<file path="src/rtl/dram_lsu_pkg.sv">
// Shared types for the dram_lsu load/store unit: funct3 codes, FSM states, access size decode.
// Latency: none (types and pure functions only).
// Backpressure: n/a. Optional feature in dram_lsu is selected by macro LSU_TIMEOUT_EN.
package mytypes;

  localparam int numbit = 32;

  localparam logic [2:0] F3_B  = 3'b000;
  localparam logic [2:0] F3_H  = 3'b001;
  localparam logic [2:0] F3_W  = 3'b010;
  localparam logic [2:0] F3_BU = 3'b100;
  localparam logic [2:0] F3_HU = 3'b101;

  typedef enum logic [2:0] {
    S_IDLE,
    S_RD,
    S_MERGE,
    S_WR,
    S_RESP
  } lsu_state_t;

  typedef enum logic [1:0] {
    SZ_B,
    SZ_H,
    SZ_W
  } lsu_size_t;

  // Unsigned variants only exist for loads; any code not recognised is a word access.
  function automatic lsu_size_t f3_size(input logic we, input logic [2:0] f3);
    lsu_size_t sz;
    sz = SZ_W;
    if (f3 == F3_B || (!we && f3 == F3_BU)) begin
      sz = SZ_B;
    end else if (f3 == F3_H || (!we && f3 == F3_HU)) begin
      sz = SZ_H;
    end
    return sz;
  endfunction

endpackage

</file>
<file path="src/rtl/dram_lsu_if.sv">
// Core-request and DRAM-handshake bundle for dram_lsu; slave = LSU side, master = core/memory side.
// Latency: wires only.
// Backpressure: core holds req_* while stall is high; memory completes with DRAM_READY.
interface dram_lsu_if #(
  parameter int NUMBIT    = mytypes::numbit,
  parameter int ADDR_SIZE = 32
);

  logic                 req_valid;
  logic                 req_we;
  logic [2:0]           req_funct3;
  logic [ADDR_SIZE-1:0] req_addr;
  logic [NUMBIT-1:0]    req_wdata;
  logic [NUMBIT-1:0]    rdata;
  logic                 done;
  logic                 stall;
  logic                 misalign;
  logic                 timeout;

  logic                 DRAM_ENABLE;
  logic                 DRAM_READNOTWRITE;
  logic [ADDR_SIZE-1:0] DRAM_ADDRESS;
  logic [NUMBIT-1:0]    DRAM_IN;
  logic [NUMBIT-1:0]    DRAM_OUT;
  logic                 DRAM_READY;

  modport slave (
    input  req_valid, req_we, req_funct3, req_addr, req_wdata,
    output rdata, done, stall, misalign, timeout,
    output DRAM_ENABLE, DRAM_READNOTWRITE, DRAM_ADDRESS, DRAM_IN,
    input  DRAM_OUT, DRAM_READY
  );

  modport master (
    output req_valid, req_we, req_funct3, req_addr, req_wdata,
    input  rdata, done, stall, misalign, timeout,
    input  DRAM_ENABLE, DRAM_READNOTWRITE, DRAM_ADDRESS, DRAM_IN,
    output DRAM_OUT, DRAM_READY
  );

endinterface

</file>
<file path="src/rtl/dram_lsu_align.sv">
// Lane steering: extracts a byte/half/word with sign or zero extension, and merges store data into a word.
// Latency: combinational.
// Backpressure: none.
module lsu_align
  import mytypes::*;
#(
  parameter int NUMBIT = numbit
) (
  input  logic              we_i,
  input  logic [2:0]        funct3_i,
  input  logic [1:0]        lane_i,
  input  logic [NUMBIT-1:0] ld_word_i,
  input  logic [NUMBIT-1:0] st_word_i,
  input  logic [15:0]       st_src_i,
  output logic [NUMBIT-1:0] ld_data_o,
  output logic [NUMBIT-1:0] st_data_o
);

  lsu_size_t  sz;
  logic [7:0]  ld_byte;
  logic [15:0] ld_half;
  logic        sign_en;

  assign sz      = f3_size(we_i, funct3_i);
  assign ld_byte = ld_word_i[{lane_i, 3'b000} +: 8];
  assign ld_half = ld_word_i[{lane_i[1], 4'b0000} +: 16];
  // funct3[2] marks the unsigned load variants
  assign sign_en = ~funct3_i[2];

  // Load path: pick the addressed lane and extend it to the full word
  always_comb begin
    ld_data_o = ld_word_i;
    case (sz)
      SZ_B:    ld_data_o = {{(NUMBIT-8){ld_byte[7] & sign_en}}, ld_byte};
      SZ_H:    ld_data_o = {{(NUMBIT-16){ld_half[15] & sign_en}}, ld_half};
      default: ld_data_o = ld_word_i;
    endcase
  end

  // Store path: overwrite only the addressed lane of the previously read word
  always_comb begin
    st_data_o = st_word_i;
    case (sz)
      SZ_B:    st_data_o[{lane_i, 3'b000} +: 8]     = st_src_i[7:0];
      SZ_H:    st_data_o[{lane_i[1], 4'b0000} +: 16] = st_src_i;
      default: st_data_o = st_word_i;
    endcase
  end

endmodule

</file>
<file path="src/rtl/dram_lsu.sv">
// RV32I load/store unit driving a word-wide DRAM handshake; sub-word stores use read-modify-write.
// Latency: zero-wait memory gives done 3 cycles after request (load/SW), 5 (SB/SH), 2 (misaligned).
// Backpressure: stall = req_valid & ~done; waits on DRAM_READY (bounded only with LSU_TIMEOUT_EN).
module dram_lsu
  import mytypes::*;
#(
  parameter int NUMBIT         = numbit,
  parameter int ADDR_SIZE      = 32,
  parameter int TIMEOUT_CYCLES = 64
) (
  input  logic      CLK,
  input  logic      RST,
  dram_lsu_if.slave bus
);

  lsu_state_t           state_q;
  logic                 enable_q;
  logic                 rnw_q;
  logic                 done_q;
  logic                 misalign_q;
  logic [ADDR_SIZE-1:0] addr_q;
  logic [NUMBIT-1:0]    din_q;
  logic [NUMBIT-1:0]    word_q;
  logic [NUMBIT-1:0]    rdata_q;

  lsu_size_t            req_size;
  logic                 req_misalign;
  logic [NUMBIT-1:0]    ld_data_d;
  logic [NUMBIT-1:0]    merged_d;

  assign req_size     = f3_size(bus.req_we, bus.req_funct3);
  assign req_misalign = (req_size == SZ_H && bus.req_addr[0]) ||
                        (req_size == SZ_W && bus.req_addr[1:0] != 2'b00);

  // Load data is extended straight from DRAM_OUT; merge works on the captured word
  lsu_align #(.NUMBIT(NUMBIT)) u_align (
    .we_i      (bus.req_we),
    .funct3_i  (bus.req_funct3),
    .lane_i    (bus.req_addr[1:0]),
    .ld_word_i (bus.DRAM_OUT),
    .st_word_i (word_q),
    .st_src_i  (bus.req_wdata[15:0]),
    .ld_data_o (ld_data_d),
    .st_data_o (merged_d)
  );

`ifdef LSU_TIMEOUT_EN
  localparam int CNT_W = $clog2(TIMEOUT_CYCLES + 1);
  logic [CNT_W-1:0] wait_q;
  logic             timeout_q;
  logic             wait_expired;
  assign wait_expired = (wait_q == CNT_W'(TIMEOUT_CYCLES - 1));
  assign bus.timeout  = timeout_q;
`else
  logic unused_timeout_cfg;
  assign unused_timeout_cfg = (TIMEOUT_CYCLES > 0);
  assign bus.timeout        = 1'b0;
`endif

  // Sequencer: all handshake outputs are registered so they are stable for the whole ENABLE window
  always_ff @(posedge CLK) begin
    if (RST) begin
      state_q    <= S_IDLE;
      enable_q   <= 1'b0;
      rnw_q      <= 1'b1;
      done_q     <= 1'b0;
      misalign_q <= 1'b0;
      addr_q     <= '0;
      din_q      <= '0;
      word_q     <= '0;
      rdata_q    <= '0;
`ifdef LSU_TIMEOUT_EN
      wait_q     <= '0;
      timeout_q  <= 1'b0;
`endif
    end else begin
      done_q     <= 1'b0;
      misalign_q <= 1'b0;
`ifdef LSU_TIMEOUT_EN
      timeout_q  <= 1'b0;
`endif
      case (state_q)
        S_IDLE: begin
          if (bus.req_valid) begin
            addr_q <= {bus.req_addr[ADDR_SIZE-1:2], 2'b00};
`ifdef LSU_TIMEOUT_EN
            wait_q <= '0;
`endif
            if (req_misalign) begin
              state_q    <= S_RESP;
              done_q     <= 1'b1;
              misalign_q <= 1'b1;
              rdata_q    <= '0;
            end else if (bus.req_we && req_size == SZ_W) begin
              state_q  <= S_WR;
              enable_q <= 1'b1;
              rnw_q    <= 1'b0;
              din_q    <= bus.req_wdata;
            end else begin
              state_q  <= S_RD;
              enable_q <= 1'b1;
              rnw_q    <= 1'b1;
            end
          end
        end
        S_RD: begin
          if (bus.DRAM_READY) begin
            enable_q <= 1'b0;
            word_q   <= bus.DRAM_OUT;
            if (bus.req_we) begin
              state_q <= S_MERGE;
            end else begin
              state_q <= S_RESP;
              done_q  <= 1'b1;
              rdata_q <= ld_data_d;
            end
          end
`ifdef LSU_TIMEOUT_EN
          else if (wait_expired) begin
            state_q   <= S_RESP;
            enable_q  <= 1'b0;
            done_q    <= 1'b1;
            timeout_q <= 1'b1;
            rdata_q   <= '0;
          end else begin
            wait_q <= wait_q + 1'b1;
          end
`endif
        end
        S_MERGE: begin
          state_q  <= S_WR;
          enable_q <= 1'b1;
          rnw_q    <= 1'b0;
          din_q    <= merged_d;
`ifdef LSU_TIMEOUT_EN
          wait_q   <= '0;
`endif
        end
        S_WR: begin
          if (bus.DRAM_READY) begin
            state_q  <= S_RESP;
            enable_q <= 1'b0;
            rnw_q    <= 1'b1;
            done_q   <= 1'b1;
            rdata_q  <= '0;
          end
`ifdef LSU_TIMEOUT_EN
          else if (wait_expired) begin
            state_q   <= S_RESP;
            enable_q  <= 1'b0;
            rnw_q     <= 1'b1;
            done_q    <= 1'b1;
            timeout_q <= 1'b1;
            rdata_q   <= '0;
          end else begin
            wait_q <= wait_q + 1'b1;
          end
`endif
        end
        S_RESP: begin
          state_q <= S_IDLE;
        end
        default: begin
          state_q  <= S_IDLE;
          enable_q <= 1'b0;
          rnw_q    <= 1'b1;
        end
      endcase
    end
  end

  assign bus.DRAM_ENABLE       = enable_q;
  assign bus.DRAM_READNOTWRITE = rnw_q;
  assign bus.DRAM_ADDRESS      = addr_q;
  assign bus.DRAM_IN           = din_q;
  assign bus.rdata             = rdata_q;
  assign bus.done              = done_q;
  assign bus.misalign          = misalign_q;
  assign bus.stall             = bus.req_valid & ~done_q;

endmodule

</file>
<file path="src/flat_wrapper.sv">
// flat-port wrapper written by rule: the top's interface ports become plain ports
module dram_lsu_flat import mytypes::*;
#(
  parameter int NUMBIT         = numbit,
  parameter int ADDR_SIZE      = 32,
  parameter int TIMEOUT_CYCLES = 64
)
  (CLK, RST, bus_req_valid, bus_req_we, bus_req_funct3, bus_req_addr, bus_req_wdata, bus_rdata, bus_done, bus_stall, bus_misalign, bus_timeout, bus_DRAM_ENABLE, bus_DRAM_READNOTWRITE, bus_DRAM_ADDRESS, bus_DRAM_IN, bus_DRAM_OUT, bus_DRAM_READY);
  dram_lsu_if #(.NUMBIT(NUMBIT), .ADDR_SIZE(ADDR_SIZE)) bus_i ();
  input  logic CLK;
  input  logic RST;
  input wire logic [$bits(bus_i.req_valid)-1:0] bus_req_valid;
  input wire logic [$bits(bus_i.req_we)-1:0] bus_req_we;
  input wire logic [$bits(bus_i.req_funct3)-1:0] bus_req_funct3;
  input wire logic [$bits(bus_i.req_addr)-1:0] bus_req_addr;
  input wire logic [$bits(bus_i.req_wdata)-1:0] bus_req_wdata;
  output wire logic [$bits(bus_i.rdata)-1:0] bus_rdata;
  output wire logic [$bits(bus_i.done)-1:0] bus_done;
  output wire logic [$bits(bus_i.stall)-1:0] bus_stall;
  output wire logic [$bits(bus_i.misalign)-1:0] bus_misalign;
  output wire logic [$bits(bus_i.timeout)-1:0] bus_timeout;
  output wire logic [$bits(bus_i.DRAM_ENABLE)-1:0] bus_DRAM_ENABLE;
  output wire logic [$bits(bus_i.DRAM_READNOTWRITE)-1:0] bus_DRAM_READNOTWRITE;
  output wire logic [$bits(bus_i.DRAM_ADDRESS)-1:0] bus_DRAM_ADDRESS;
  output wire logic [$bits(bus_i.DRAM_IN)-1:0] bus_DRAM_IN;
  input wire logic [$bits(bus_i.DRAM_OUT)-1:0] bus_DRAM_OUT;
  input wire logic [$bits(bus_i.DRAM_READY)-1:0] bus_DRAM_READY;
  assign bus_i.req_valid = bus_req_valid;
  assign bus_i.req_we = bus_req_we;
  assign bus_i.req_funct3 = bus_req_funct3;
  assign bus_i.req_addr = bus_req_addr;
  assign bus_i.req_wdata = bus_req_wdata;
  assign bus_rdata = bus_i.rdata;
  assign bus_done = bus_i.done;
  assign bus_stall = bus_i.stall;
  assign bus_misalign = bus_i.misalign;
  assign bus_timeout = bus_i.timeout;
  assign bus_DRAM_ENABLE = bus_i.DRAM_ENABLE;
  assign bus_DRAM_READNOTWRITE = bus_i.DRAM_READNOTWRITE;
  assign bus_DRAM_ADDRESS = bus_i.DRAM_ADDRESS;
  assign bus_DRAM_IN = bus_i.DRAM_IN;
  assign bus_i.DRAM_OUT = bus_DRAM_OUT;
  assign bus_i.DRAM_READY = bus_DRAM_READY;
  dram_lsu #(.NUMBIT(NUMBIT), .ADDR_SIZE(ADDR_SIZE), .TIMEOUT_CYCLES(TIMEOUT_CYCLES)) u_core (.CLK(CLK), .RST(RST), .bus(bus_i));
endmodule
</file>
<file path="config.mk">
export PLATFORM = ihp-sg13g2
export DESIGN_NAME = dram_lsu_flat
export DESIGN_NICKNAME = d
export VERILOG_FILES = /design/src/rtl/dram_lsu_pkg.sv /design/src/rtl/dram_lsu_if.sv /design/src/rtl/dram_lsu_align.sv /design/src/rtl/dram_lsu.sv /design/src/flat_wrapper.sv
export SDC_FILE = /design/constraint.sdc
export NUM_CORES = 1
export LEC_CHECK = 0
export BUFFER_PORTS_ARGS = -buffer_cell sg13g2_buf_2
export CAP_MARGIN = 20
export CORE_MARGIN = 24
export CORE_UTILIZATION = 59
export CTS_BUF_LIST = sg13g2_buf_2
export CTS_CLUSTER_SIZE = 4
export DETAILED_ROUTE_END_ITERATION = 8
export HOLD_SLACK_MARGIN = 0.03
export PLACE_DENSITY = 0.9
export SETUP_SLACK_MARGIN = 0.1
export SLEW_MARGIN = 10
export SYNTH_ARGS = -nofsm -noshare
export SYNTH_HDL_FRONTEND = slang
export SYNTH_SLANG_ARGS = --single-unit
export TNS_END_PERCENT = 1
</file>
<file path="constraint.sdc">
create_clock -name CLK -period 2.1 [get_ports CLK]
set_clock_uncertainty 0.05 [all_clocks]
set_input_delay 0.21 -clock CLK [delete_from_list [all_inputs] [get_ports CLK]]
set_output_delay 0.21 -clock CLK [all_outputs]
set_load 0.05 [all_outputs]
</file>
### Yosys cells after proc, flatten, opt, wreduce, memory -nomap -nowiden

Index checks and enable logic that the tools add are counted.

| word-level totals | value |
|---|---|
| register bits | 133 |
| input bits | 104 |
| word-level logic and storage cells | 105 |

| operators by class | value |
|---|---|
| add/sub/neg operators | 2 |
| equality and inequality tests | 17 |
| shifts and indexed selects | 6 |
| multiplexer cells | 38 |
| bitwise gates (word level) | 8 |
| reduce and logical (&&, ||, !) cells | 25 |

Operators with widths:

| cell | count |
|---|---|
| 2-to-1 mux 32 bit | 8 |
| case mux 32 bit (2 select lines) | 3 |
| case mux 32 bit (3 select lines) | 1 |
| bitwise mux 32 bit | 2 |
| variable shift 16 x 7 -> 32 bit, first input constant | 1 |
| variable shift 8 x 7 -> 32 bit, first input constant | 1 |
| variable part select 16 x 7 -> 32 bit | 1 |
| variable part select 32 x 6 -> 16 bit | 1 |
| variable part select 32 x 6 -> 8 bit | 1 |
| variable part select 8 x 7 -> 32 bit | 1 |
| 2-to-1 mux 3 bit | 5 |
| negation 5 -> 7 bit | 2 |
| 2-to-1 mux 1 bit | 12 |
| case mux 3 bit (4 select lines) | 1 |
| AND reduction 4 bit | 3 |
| inequality test 2 bit, second input constant | 5 |
| == test 3 bit, second input constant | 3 |
| case mux 1 bit (4 select lines) | 2 |
| == test 3 x 1 -> 1 bit, second input constant | 2 |
| == test 3 x 2 -> 1 bit, second input constant | 2 |
| zero test 3 bit | 2 |
| 2-to-1 mux 2 bit | 3 |
| inequality test 2 x 1 -> 1 bit, second input constant | 3 |
| AND reduction 6 bit | 1 |
| other kinds (14) | 30 |

### Longest topological paths before layout

Gate-level depths: netlist of run 1.

| logic depth | value |
|---|---|
| depth in word-level cells | 11 |
| gate-level depth with buffers | 10 |

### Modules after synthesis

Synthesis of run 1 repeated with hierarchy kept, for this count alone.

| second synthesis, totals | value |
|---|---|
| cell total of the unflattened synthesis | 969 |
| area, all modules | 14169.5 um^2 |

Modules (own cells, without submodules):

| module | times used | cells an instance | area each (um^2) | sequential area each (um^2) |
|---|---|---|---|---|
| dram_lsu | 1 | 797 | 12368.7 | 6515.5 |
| lsu_align | 1 | 172 | 1800.8 | 0.0 |

### Worst setup path before layout of run 1

No wires, ideal clock.

| timing | value |
|---|---|
| path type | input to register |
| from | input bus_req_addr[0] |
| to | register u_core.rdata_q[6], in the netlist u_core.bus.rdata[6] |
| setup time | 0.129 ns |
| arrival | 0.962 ns |
| data required time | 1.921 ns |
| path slack | 0.959 ns |
| cell stages on the path | 8 |
| path buffers | 3 |
| cell sequence | buf_2 nor2_1 o21ai_1 a221oi_1 buf_2 buf_4 nand2_1 o21ai_1 |

| on the way | value |
|---|---|
| longest elaborated chain between the ends | 5 |

RTL lines:

| item | RTL line | RTL |
|---|---|---|
| from (decl) | flat_wrapper.sv:15 | `input wire logic [$bits(bus_i.req_addr)-1:0] bus_req_addr;` |
| variable part select 32 x 6 -> 8 bit / nonzero test 2 bit (equally long branches) | dram_lsu_align.sv:25, dram_lsu.sv:33 |  |
| case mux 32 bit (2 select lines) / logical AND 1 bit (equally long branches) | dram_lsu_align.sv:33, dram_lsu.sv:33 |  |
| 2-to-1 mux 32 bit / logical OR 1 bit (equally long branches) | dram_lsu.sv:110, dram_lsu.sv:32 |  |
| 2-to-1 mux 32 bit / inequality test 2 x 1 -> 1 bit (equally long branches) | n/a |  |
| case mux 32 bit (3 select lines) / AND reduction 6 bit (equally long branches) | n/a |  |
| to (signal assigned) | dram_lsu.sv:115 | `rdata_q <= ld_data_d;` |
| to (decl) | dram_lsu.sv:24 | `logic [NUMBIT-1:0] rdata_q;` |

Parallel ways exist; a longest one is shown, timed or not. The select of a mux whose other input is x is not followed.
A chain may end at the register's enable or synchronous reset.

### Final worst setup path of run 1

| timing | value |
|---|---|
| from | input bus_req_we |
| to | register u_core.din_q[10], in the netlist u_core.bus.DRAM_IN[10] |

| on the way | value |
|---|---|
| longest elaborated chain between the ends | 10 |

RTL lines:

| item | RTL line | RTL |
|---|---|---|
| from (decl) | flat_wrapper.sv:13 | `input wire logic [$bits(bus_i.req_we)-1:0] bus_req_we;` |
| zero test 1 bit | dram_lsu_pkg.sv:32, dram_lsu_pkg.sv:34 |  |
| logical AND 1 bit | dram_lsu_pkg.sv:34 | `end else if (f3 == F3_H \|\| (!we && f3 == F3_HU)) begin` |
| logical OR 1 bit | dram_lsu_pkg.sv:34 |  |
| 2-to-1 mux 2 bit | dram_lsu_pkg.sv:34 |  |
| 2-to-1 mux 2 bit | dram_lsu_pkg.sv:32 | `if (f3 == F3_B \|\| (!we && f3 == F3_BU)) begin` |
| == test 2 x 1 -> 1 bit / == test 2 bit (equally long branches) | n/a |  |
| logical AND 1 bit, on equally long branches | dram_lsu.sv:32, dram_lsu.sv:33 |  |
| logical OR 1 bit | dram_lsu.sv:32 | `assign req_misalign = (req_size == SZ_H && bus.req_addr[0]) \|\|` |
| inequality test 2 bit (no line) | n/a |  |
| AND reduction 4 bit (no line) | n/a |  |
| to (signal assigned) | dram_lsu.sv:98 | `din_q <= bus.req_wdata;` |
| to (signal assigned) | dram_lsu.sv:134 | `din_q <= merged_d;` |
| to (decl) | dram_lsu.sv:22 | `logic [NUMBIT-1:0] din_q;` |

Parallel ways exist; a longest one is shown, timed or not.

==> results.sh, run 1 <==
export IMPL_status="finished with violations"
export IMPL_violations="max-fanout violations"
export IMPL_viasPerCell=5.935
export IMPL_synth_comb_area_leader="compound AO/OA/AOI/OAI gates"
export IMPL_htree_levels=5
export IMPL_worstSetupPathType="primary input to register"
export IMPL_layout_common_cells="buf_2, nand2_1, dfrbpq_1, tiehi, a21oi_1"
export IMPL_drt_wl_total_um=35650
export IMPL_comb_power_share_pct=14.2
export IMPL_period_minus_slack_ns=1.993
export IMPL_synth_top_area_share_pct=53.03
export IMPL_ant_nets=0
export IMPL_slew_headroom_pct=84.97
export IMPL_clkSlewWorstSetupHoldPaths_ns=0.05
export IMPL_muxShareOfSynthArea_pct=2.673
export IMPL_internal_power_w=0.004304
export IMPL_rsz0062_at_grt="true"
export IMPL_clockBufferDepth=3
export IMPL_total_power_w=0.005499
export IMPL_top_layer_used="Metal4"
export IMPL_required_ns=2.34
export IMPL_nWellTaps=0
export IMPL_whs_path_depth=4
export IMPL_synth_cell_types=30
export IMPL_startpoint_type="primary input"
export IMPL_track_usage_pct=12.54
export IMPL_metal4_length_um=2524
export IMPL_ys_ff_latch=133
export IMPL_drt_iter0_markers=553
export IMPL_dr_total_vias=7341
export IMPL_cts_tree="built"
export IMPL_worstPathMaxFanout=8
export IMPL_drv_fanout=1
export IMPL_synthSimpleGateAreaFrac_pct=17.97
export IMPL_power_density_nw_per_um2=327.9
export IMPL_clockPowerShare_pct=20.6
export IMPL_seq_area_frac_synth_pct=53.03
export IMPL_syn2layout_area_growth_pct=36.47
export IMPL_dpl_hpwl_um=25410
export IMPL_swShare_pct=21.73
export IMPL_die_area_um2=36980
export IMPL_drive_above_1_share_pct=20.86
export IMPL_r2r_cells=8
export IMPL_core_area_um2=20140
export IMPL_synth_compound_area_share_pct=19.16
export IMPL_yosysTopAreaCell="dfrbpq_1"
export IMPL_rows=37
export IMPL_slew_viol_final=0
export IMPL_diodes=0
export IMPL_cts_resized_gates=0
export IMPL_hold_violations=0
export IMPL_grt_pass1_wl_um=52060
export IMPL_fin_util_pct=83.26
export IMPL_fp_dieW_um=192.3
export IMPL_hold_class="primary input to register"
export IMPL_yosysWarnings=1
export IMPL_die_h_um=192.3
export IMPL_numPortBuffers=202
export IMPL_fmax_mhz=501.8
export IMPL_grt_pass1_vias=7248
export IMPL_synth_xor_area_share_pct=0
export IMPL_synthCells=758
export IMPL_critical_path_arrival_ns=2.24
export IMPL_cts_root_buf="buf_2"
export IMPL_start_util_pct=61.01
export IMPL_nets=1338
export IMPL_syn_area_um2=12290
export IMPL_avgRoutedWirePerCell_um=28.82
export IMPL_finalCritPeriodShare_pct=94.89
export IMPL_fin_tns_setup_ns=0
export IMPL_switchingPower_w=0.001195
export IMPL_clock_latency_ns=0.42
export IMPL_layout_commonest_cell="buf_2"
export IMPL_wl_metal2_um=17710
export IMPL_grt_ovfl_total=0
export IMPL_synthTopCellsByArea="dfrbpq_1, nand2_1, a21oi_1"
export IMPL_cts_made_buffers=49
export IMPL_first_pass_iters=5
export IMPL_cap_violations=0
export IMPL_crit_path_end_kind="register"
export IMPL_grt_max_degree=17
export IMPL_finalSetupViolations=0
export IMPL_power_frac_seq_pct=65.2
export IMPL_wl_metal3_um=15420
export IMPL_pin_count=206
export IMPL_worst_pin_slew_ns=0.3770
export IMPL_remaining_drc_errors=0
export IMPL_ir_worst_vdd_uv=6266
export IMPL_antenna_found_initial=0
export IMPL_synth_avg_cell_area_um2=16.21
export IMPL_cts_sinks=133
export IMPL_gp_congestion=0.5929
export IMPL_leakagePower_nw=336.4
[Yosys cell counts]
cell	count
a21o_1	11
a21oi_1	113
a221oi_1	14
a22oi_1	34
and2_1	7
and3_1	2
buf_1	30
buf_2	24
buf_4	16
buf_8	4
dfrbpq_1	133
inv_1	19
mux2_1	16
mux4_1	1
nand2_1	157
nand2b_1	10
nand3_1	23
nand3b_1	2
nor2_1	19
nor2_2	2
nor2b_1	10
nor2b_2	1
nor3_1	13
nor3_2	2
nor4_1	4
o21ai_1	68
or2_1	19
or3_1	2
tiehi	1
tielo	1
[power by group through the flow]
stage	sequential, W	combinational (W)	clock, W
floorplan	0.00376	0.000301	0
detailed placement	0.00364	0.000649	0
finish	0.00358	0.000780	0.00113
CTS	0.00358	0.000745	0.00110
global route	0.00358	0.000837	0.00124
global placement	0.00363	0.000638	0
[state kept, by name, summed over array words and instances (netlist names)]
signal / count
u_core.word_q: 32
u_core.bus.DRAM_ENABLE: 1
u_core.bus.rdata: 32
u_core.state_q: 3
u_core.bus.DRAM_READNOTWRITE: 1
u_core.bus.DRAM_IN: 32
u_core.bus.misalign: 1
u_core.bus.DRAM_ADDRESS: 30
u_core.bus.done: 1
[through the flow]
| step | hold slack [ns] | instances | worst slack (ns) | cell area [um2] |
|---|---|---|---|---|
| after global routing | 0.03081 | 1237 | 0.05396 | 16770 |
| final | 0.05740 | 1237 | 0.1072 | 16770 |
| after global placement | 0.2268 | 1094 | 0.5485 | 14870 |
| after CTS | 0.03720 | 1229 | 0.1468 | 16670 |
| after floorplan | 0.2273 | 892 | 0.9586 | 13260 |
| after detailed placement | 0.2306 | 1094 | 0.4472 | 14870 |
[cells by family after synthesis]
logic type | Yosys count
other cells | 2
flops | 133
buf+inv | 93
compound gates | 240
mux | 17
simple gates | 273
[cell type report]
type	instances	area (um2)
Sequential cell	133	6516
Multi-Input combinational cell	530	4892
Inverter	19	103.4
Tie cell	136	987.0
Clock inverter	5	27.22
Timing Repair Buffer	365	3799
Clock buffer	49	444.5
Fill cell	743	3371
[timing repair]
item / 4_1_cts / 5_1_grt
endpoints found under the setup margin: 0 / 5
hold buffers: 81 / 5
setup buffers: 0 / 3
hold endpoints to repair: 101 / 5
[final timing paths]
path | slack (ns) | startpoint | to
min reg2reg | 0.24 | u_core.bus.rdata[2] | u_core.bus.rdata[2]
min | 0.06 | bus_req_wdata[28] | u_core.bus.DRAM_IN[28]
max reg2reg | 0.23 | u_core.state_q[1] | u_core.bus.DRAM_IN[13]
max | 0.11 | bus_req_we | u_core.bus.DRAM_IN[10]
[per-layer routing]
metal   global-route usage, %  vias up
Metal2                  31.05     3438
Metal3                  19.21      378
Metal4                  1.326        0
Metal1                      -     3525
Metal5                      0        -
[critical path, stage by stage]
cell	delay (ns)
dlygate4sd3_1	0.37
buf_2	0.11
a21oi_1	0.23
buf_1	0.24
nand3b_1	0.28
and2_1	0.21
a22oi_1	0.12
a21oi_1	0.08
dlygate4sd3_1	0.39
(Power assumes the default switching activity.)
==> run 2, diff against run 1 <==
--- a/config.mk
+++ b/config.mk
@@ -5,15 +5,16 @@
 export SDC_FILE = /design/constraint.sdc
 export NUM_CORES = 1
 export LEC_CHECK = 0
+export ABC_AREA = 1
 export BUFFER_PORTS_ARGS = -buffer_cell sg13g2_buf_2
 export CAP_MARGIN = 20
 export CORE_MARGIN = 24
-export CORE_UTILIZATION = 59
+export CORE_UTILIZATION = 60
 export CTS_BUF_LIST = sg13g2_buf_2
 export CTS_CLUSTER_SIZE = 4
 export DETAILED_ROUTE_END_ITERATION = 8
 export HOLD_SLACK_MARGIN = 0.03
-export PLACE_DENSITY = 0.9
+export PLACE_DENSITY = 0.89
 export SETUP_SLACK_MARGIN = 0.1
 export SLEW_MARGIN = 10
 export SYNTH_ARGS = -nofsm -noshare
==> run 2 against run 1 <==
The run still ends with max-fanout violations unresolved. Via count increased by 20%. Highest routed layer is now Metal5. Fmax increased by 12%. Critical endpoint is now u_core.bus.DRAM_ADDRESS[12]. Core utilization decreased by 0.78 points. Synthesized cell count increased by 31%. Routed wire length increased by 19%. Clock-buffer cell count unchanged. Combinational power increased to 3.5 times the previous value.
==> results.sh, run 2 <==
export IMPL_status="finished with violations"
export IMPL_violations="max-fanout violations"
export IMPL_fin_util_pct=82.48
export IMPL_fmax_mhz=560.8
export IMPL_startpoint_type="register"
export IMPL_slew_viol_final=0
export IMPL_worstPathMaxFanout=8
export IMPL_synth_most_common_cell="nand2_1"
export IMPL_hold_violations=0
export IMPL_cts_resized_gates=0
export IMPL_drt_iter0_markers=1094
export IMPL_drive_above_1_share_pct=20.19
export IMPL_rsz0062_at_grt="false"
export IMPL_grt_pass1_vias=8570
export IMPL_ff_latch_area_um2=6516
export IMPL_fp_dieW_um=198.8
export IMPL_track_usage_pct=14.23
export IMPL_worst_pin_slew_ns=0.3184
export IMPL_grt_use_metal4_pct=1.288
export IMPL_hold_class="primary input to register"
export IMPL_numPortBuffers=202
export IMPL_hold_buffers=81
export IMPL_dp_cells=1351
export IMPL_synthCells=994
export IMPL_cts_setup_buffers=0
export IMPL_finalCritPeriodShare_pct=84.92
export IMPL_seq_area_frac_synth_pct=47.77
export IMPL_yosysTopAreaCell="dfrbpq_1"
export IMPL_grt_max_degree=17
export IMPL_synth_avg_cell_area_um2=13.72
export IMPL_finalSetupViolations=0
export IMPL_syn2layout_area_growth_pct=34.38
export IMPL_multi_input_comb_area_um2=5844
export IMPL_cts_made_buffers=49
export IMPL_clock_latency_ns=0.44
export IMPL_n_fill_cell=826
export IMPL_pin_count=206
export IMPL_grt_pass1_wl_um=63020
export IMPL_synthTopCellsByArea="dfrbpq_1, nand2_1, a21oi_1"
export IMPL_grtUsagemetal2_pct=37.21
export IMPL_synthTopCellsByCount="nand2_1, a21oi_1, dfrbpq_1"
export IMPL_drt_wl_total_um=42600
export IMPL_ant_nets=0
export IMPL_synth_cell_types=27
export IMPL_die_h_um=198.8
export IMPL_power_density_nw_per_um2=453.6
export IMPL_layout_commonest_cell="buf_2"
export IMPL_antenna_found_initial=0
export IMPL_cts_tree="built"
export IMPL_gp_congestion=0.6023
export IMPL_viasPerCell=5.915
export IMPL_core_area_um2=22220
export IMPL_clkSlewWorstSetupHoldPaths_ns=0.06
export IMPL_rows=39
export IMPL_worstSetupPathType="register to register"
export IMPL_htree_levels=5
export IMPL_total_power_w=0.008313
export IMPL_fin_tns_setup_ns=0
export IMPL_required_ns=2.35
export IMPL_use_metal3_pct=20.47
export IMPL_synth_top_area_share_pct=47.77
export IMPL_first_pass_iters=7
export IMPL_remaining_drc_errors=0
export IMPL_period_minus_slack_ns=1.783
export IMPL_nets=1592
export IMPL_critical_path_arrival_ns=2.03
export IMPL_dr_total_vias=8820
export IMPL_grt_most_used_layer="Metal2"
export IMPL_diodes=0
export IMPL_avgRoutedWirePerCell_um=28.57
export IMPL_start_util_pct=61.38
export IMPL_nWellTaps=0
export IMPL_ys_ff_latch=133
export IMPL_syn_area_um2=13640
export IMPL_slew_headroom_pct=87.30
export IMPL_cap_violations=0
export IMPL_crit_path_end_kind="register"
export IMPL_grt_ovfl_total=0
export IMPL_cts_root_buf="buf_2"
export IMPL_dpl_hpwl_um=29650
export IMPL_leakagePower_nw=379.4
export IMPL_layout_common_cells="buf_2, nand2_1, a21oi_1, dfrbpq_1, tiehi"
export IMPL_cts_sinks=133
export IMPL_die_area_um2=39510
export IMPL_yosysWarnings=1
export IMPL_clockBufferDepth=3
export IMPL_synth_main_ff_cell="dfrbpq_1"
export IMPL_ir_worst_vdd_uv=8111
export IMPL_final_cells=1491
export IMPL_drv_fanout=1
## run 2: kinds of logic after synthesis
family | count (synthesis) | share of synthesized area, %
flip-flops | 133 | 47.77
multiplexers | 1 | 0.1330
AND/OR/NAND/NOR | 400 | 23.83
buffers and inverters | 179 | 9.272
AO/OA/AOI/OAI | 279 | 18.89
other | 2 | 0.1064
## run 2: per-stage QoR
step                hold slack [ns]  worst slack [ns]  area, um2
floorplan                    0.2161            0.8761      14610
global placement             0.2266            0.4499      16450
detailed placement           0.2300            0.3561      16450
CTS                         0.03234            0.3618      18250
global route                0.03019            0.2192      18330
finish                      0.07005            0.3167      18330
## run 2: final timing paths
path                     startpoint                          end  slack (ns)  depth (start not counted)
hold reg to reg    u_core.word_q[2]             u_core.word_q[2]        0.25                          2
setup / recovery  u_core.state_q[0]  u_core.bus.DRAM_ADDRESS[12]        0.32                          9
setup reg to reg  u_core.state_q[0]  u_core.bus.DRAM_ADDRESS[12]        0.32                          9
hold / removal     bus_req_wdata[7]        u_core.bus.DRAM_IN[7]        0.07                          4
## run 2: layout make-up
cell class                      count  area share [%]
Multi-Input combinational cell    680           31.89
Sequential cell                   133           35.55
Timing Repair Buffer              383           21.43
Tie cell                          136           5.386
Clock inverter                      5          0.1485
Clock buffer                       49           2.425
Inverter                          105           3.168
## run 2: critical path, stage by stage, from the launching register on
cell and delay [ns]:
dfrbpq_1 0.22, nor2_2 0.13, inv_2 0.06, nor3_2 0.08
buf_1 0.22, buf_1 0.23, buf_1 0.23, buf_1 0.22
o21ai_1 0.09, a21oi_1 0.12
## run 2: power breakdown
| group | total [W] | switching (W) | internal [W] |
|---|---|---|---|
| sequential | 0.00438 | 0.000225 | 0.00415 |
| clock | 0.00118 | 0.000714 | 0.000467 |
| combinational | 0.00276 | 0.00193 | 0.000825 |
| total | 0.00831 | 0.00287 | 0.00544 |
## run 2: routing by layer
| metal | share of wire (%) | wire length, um |
|---|---|---|
| Metal5 | 0.073 | 31 |
| Metal4 | 9.2 | 3920 |
| Metal3 | 41 | 17460 |
| Metal2 | 50 | 21190 |
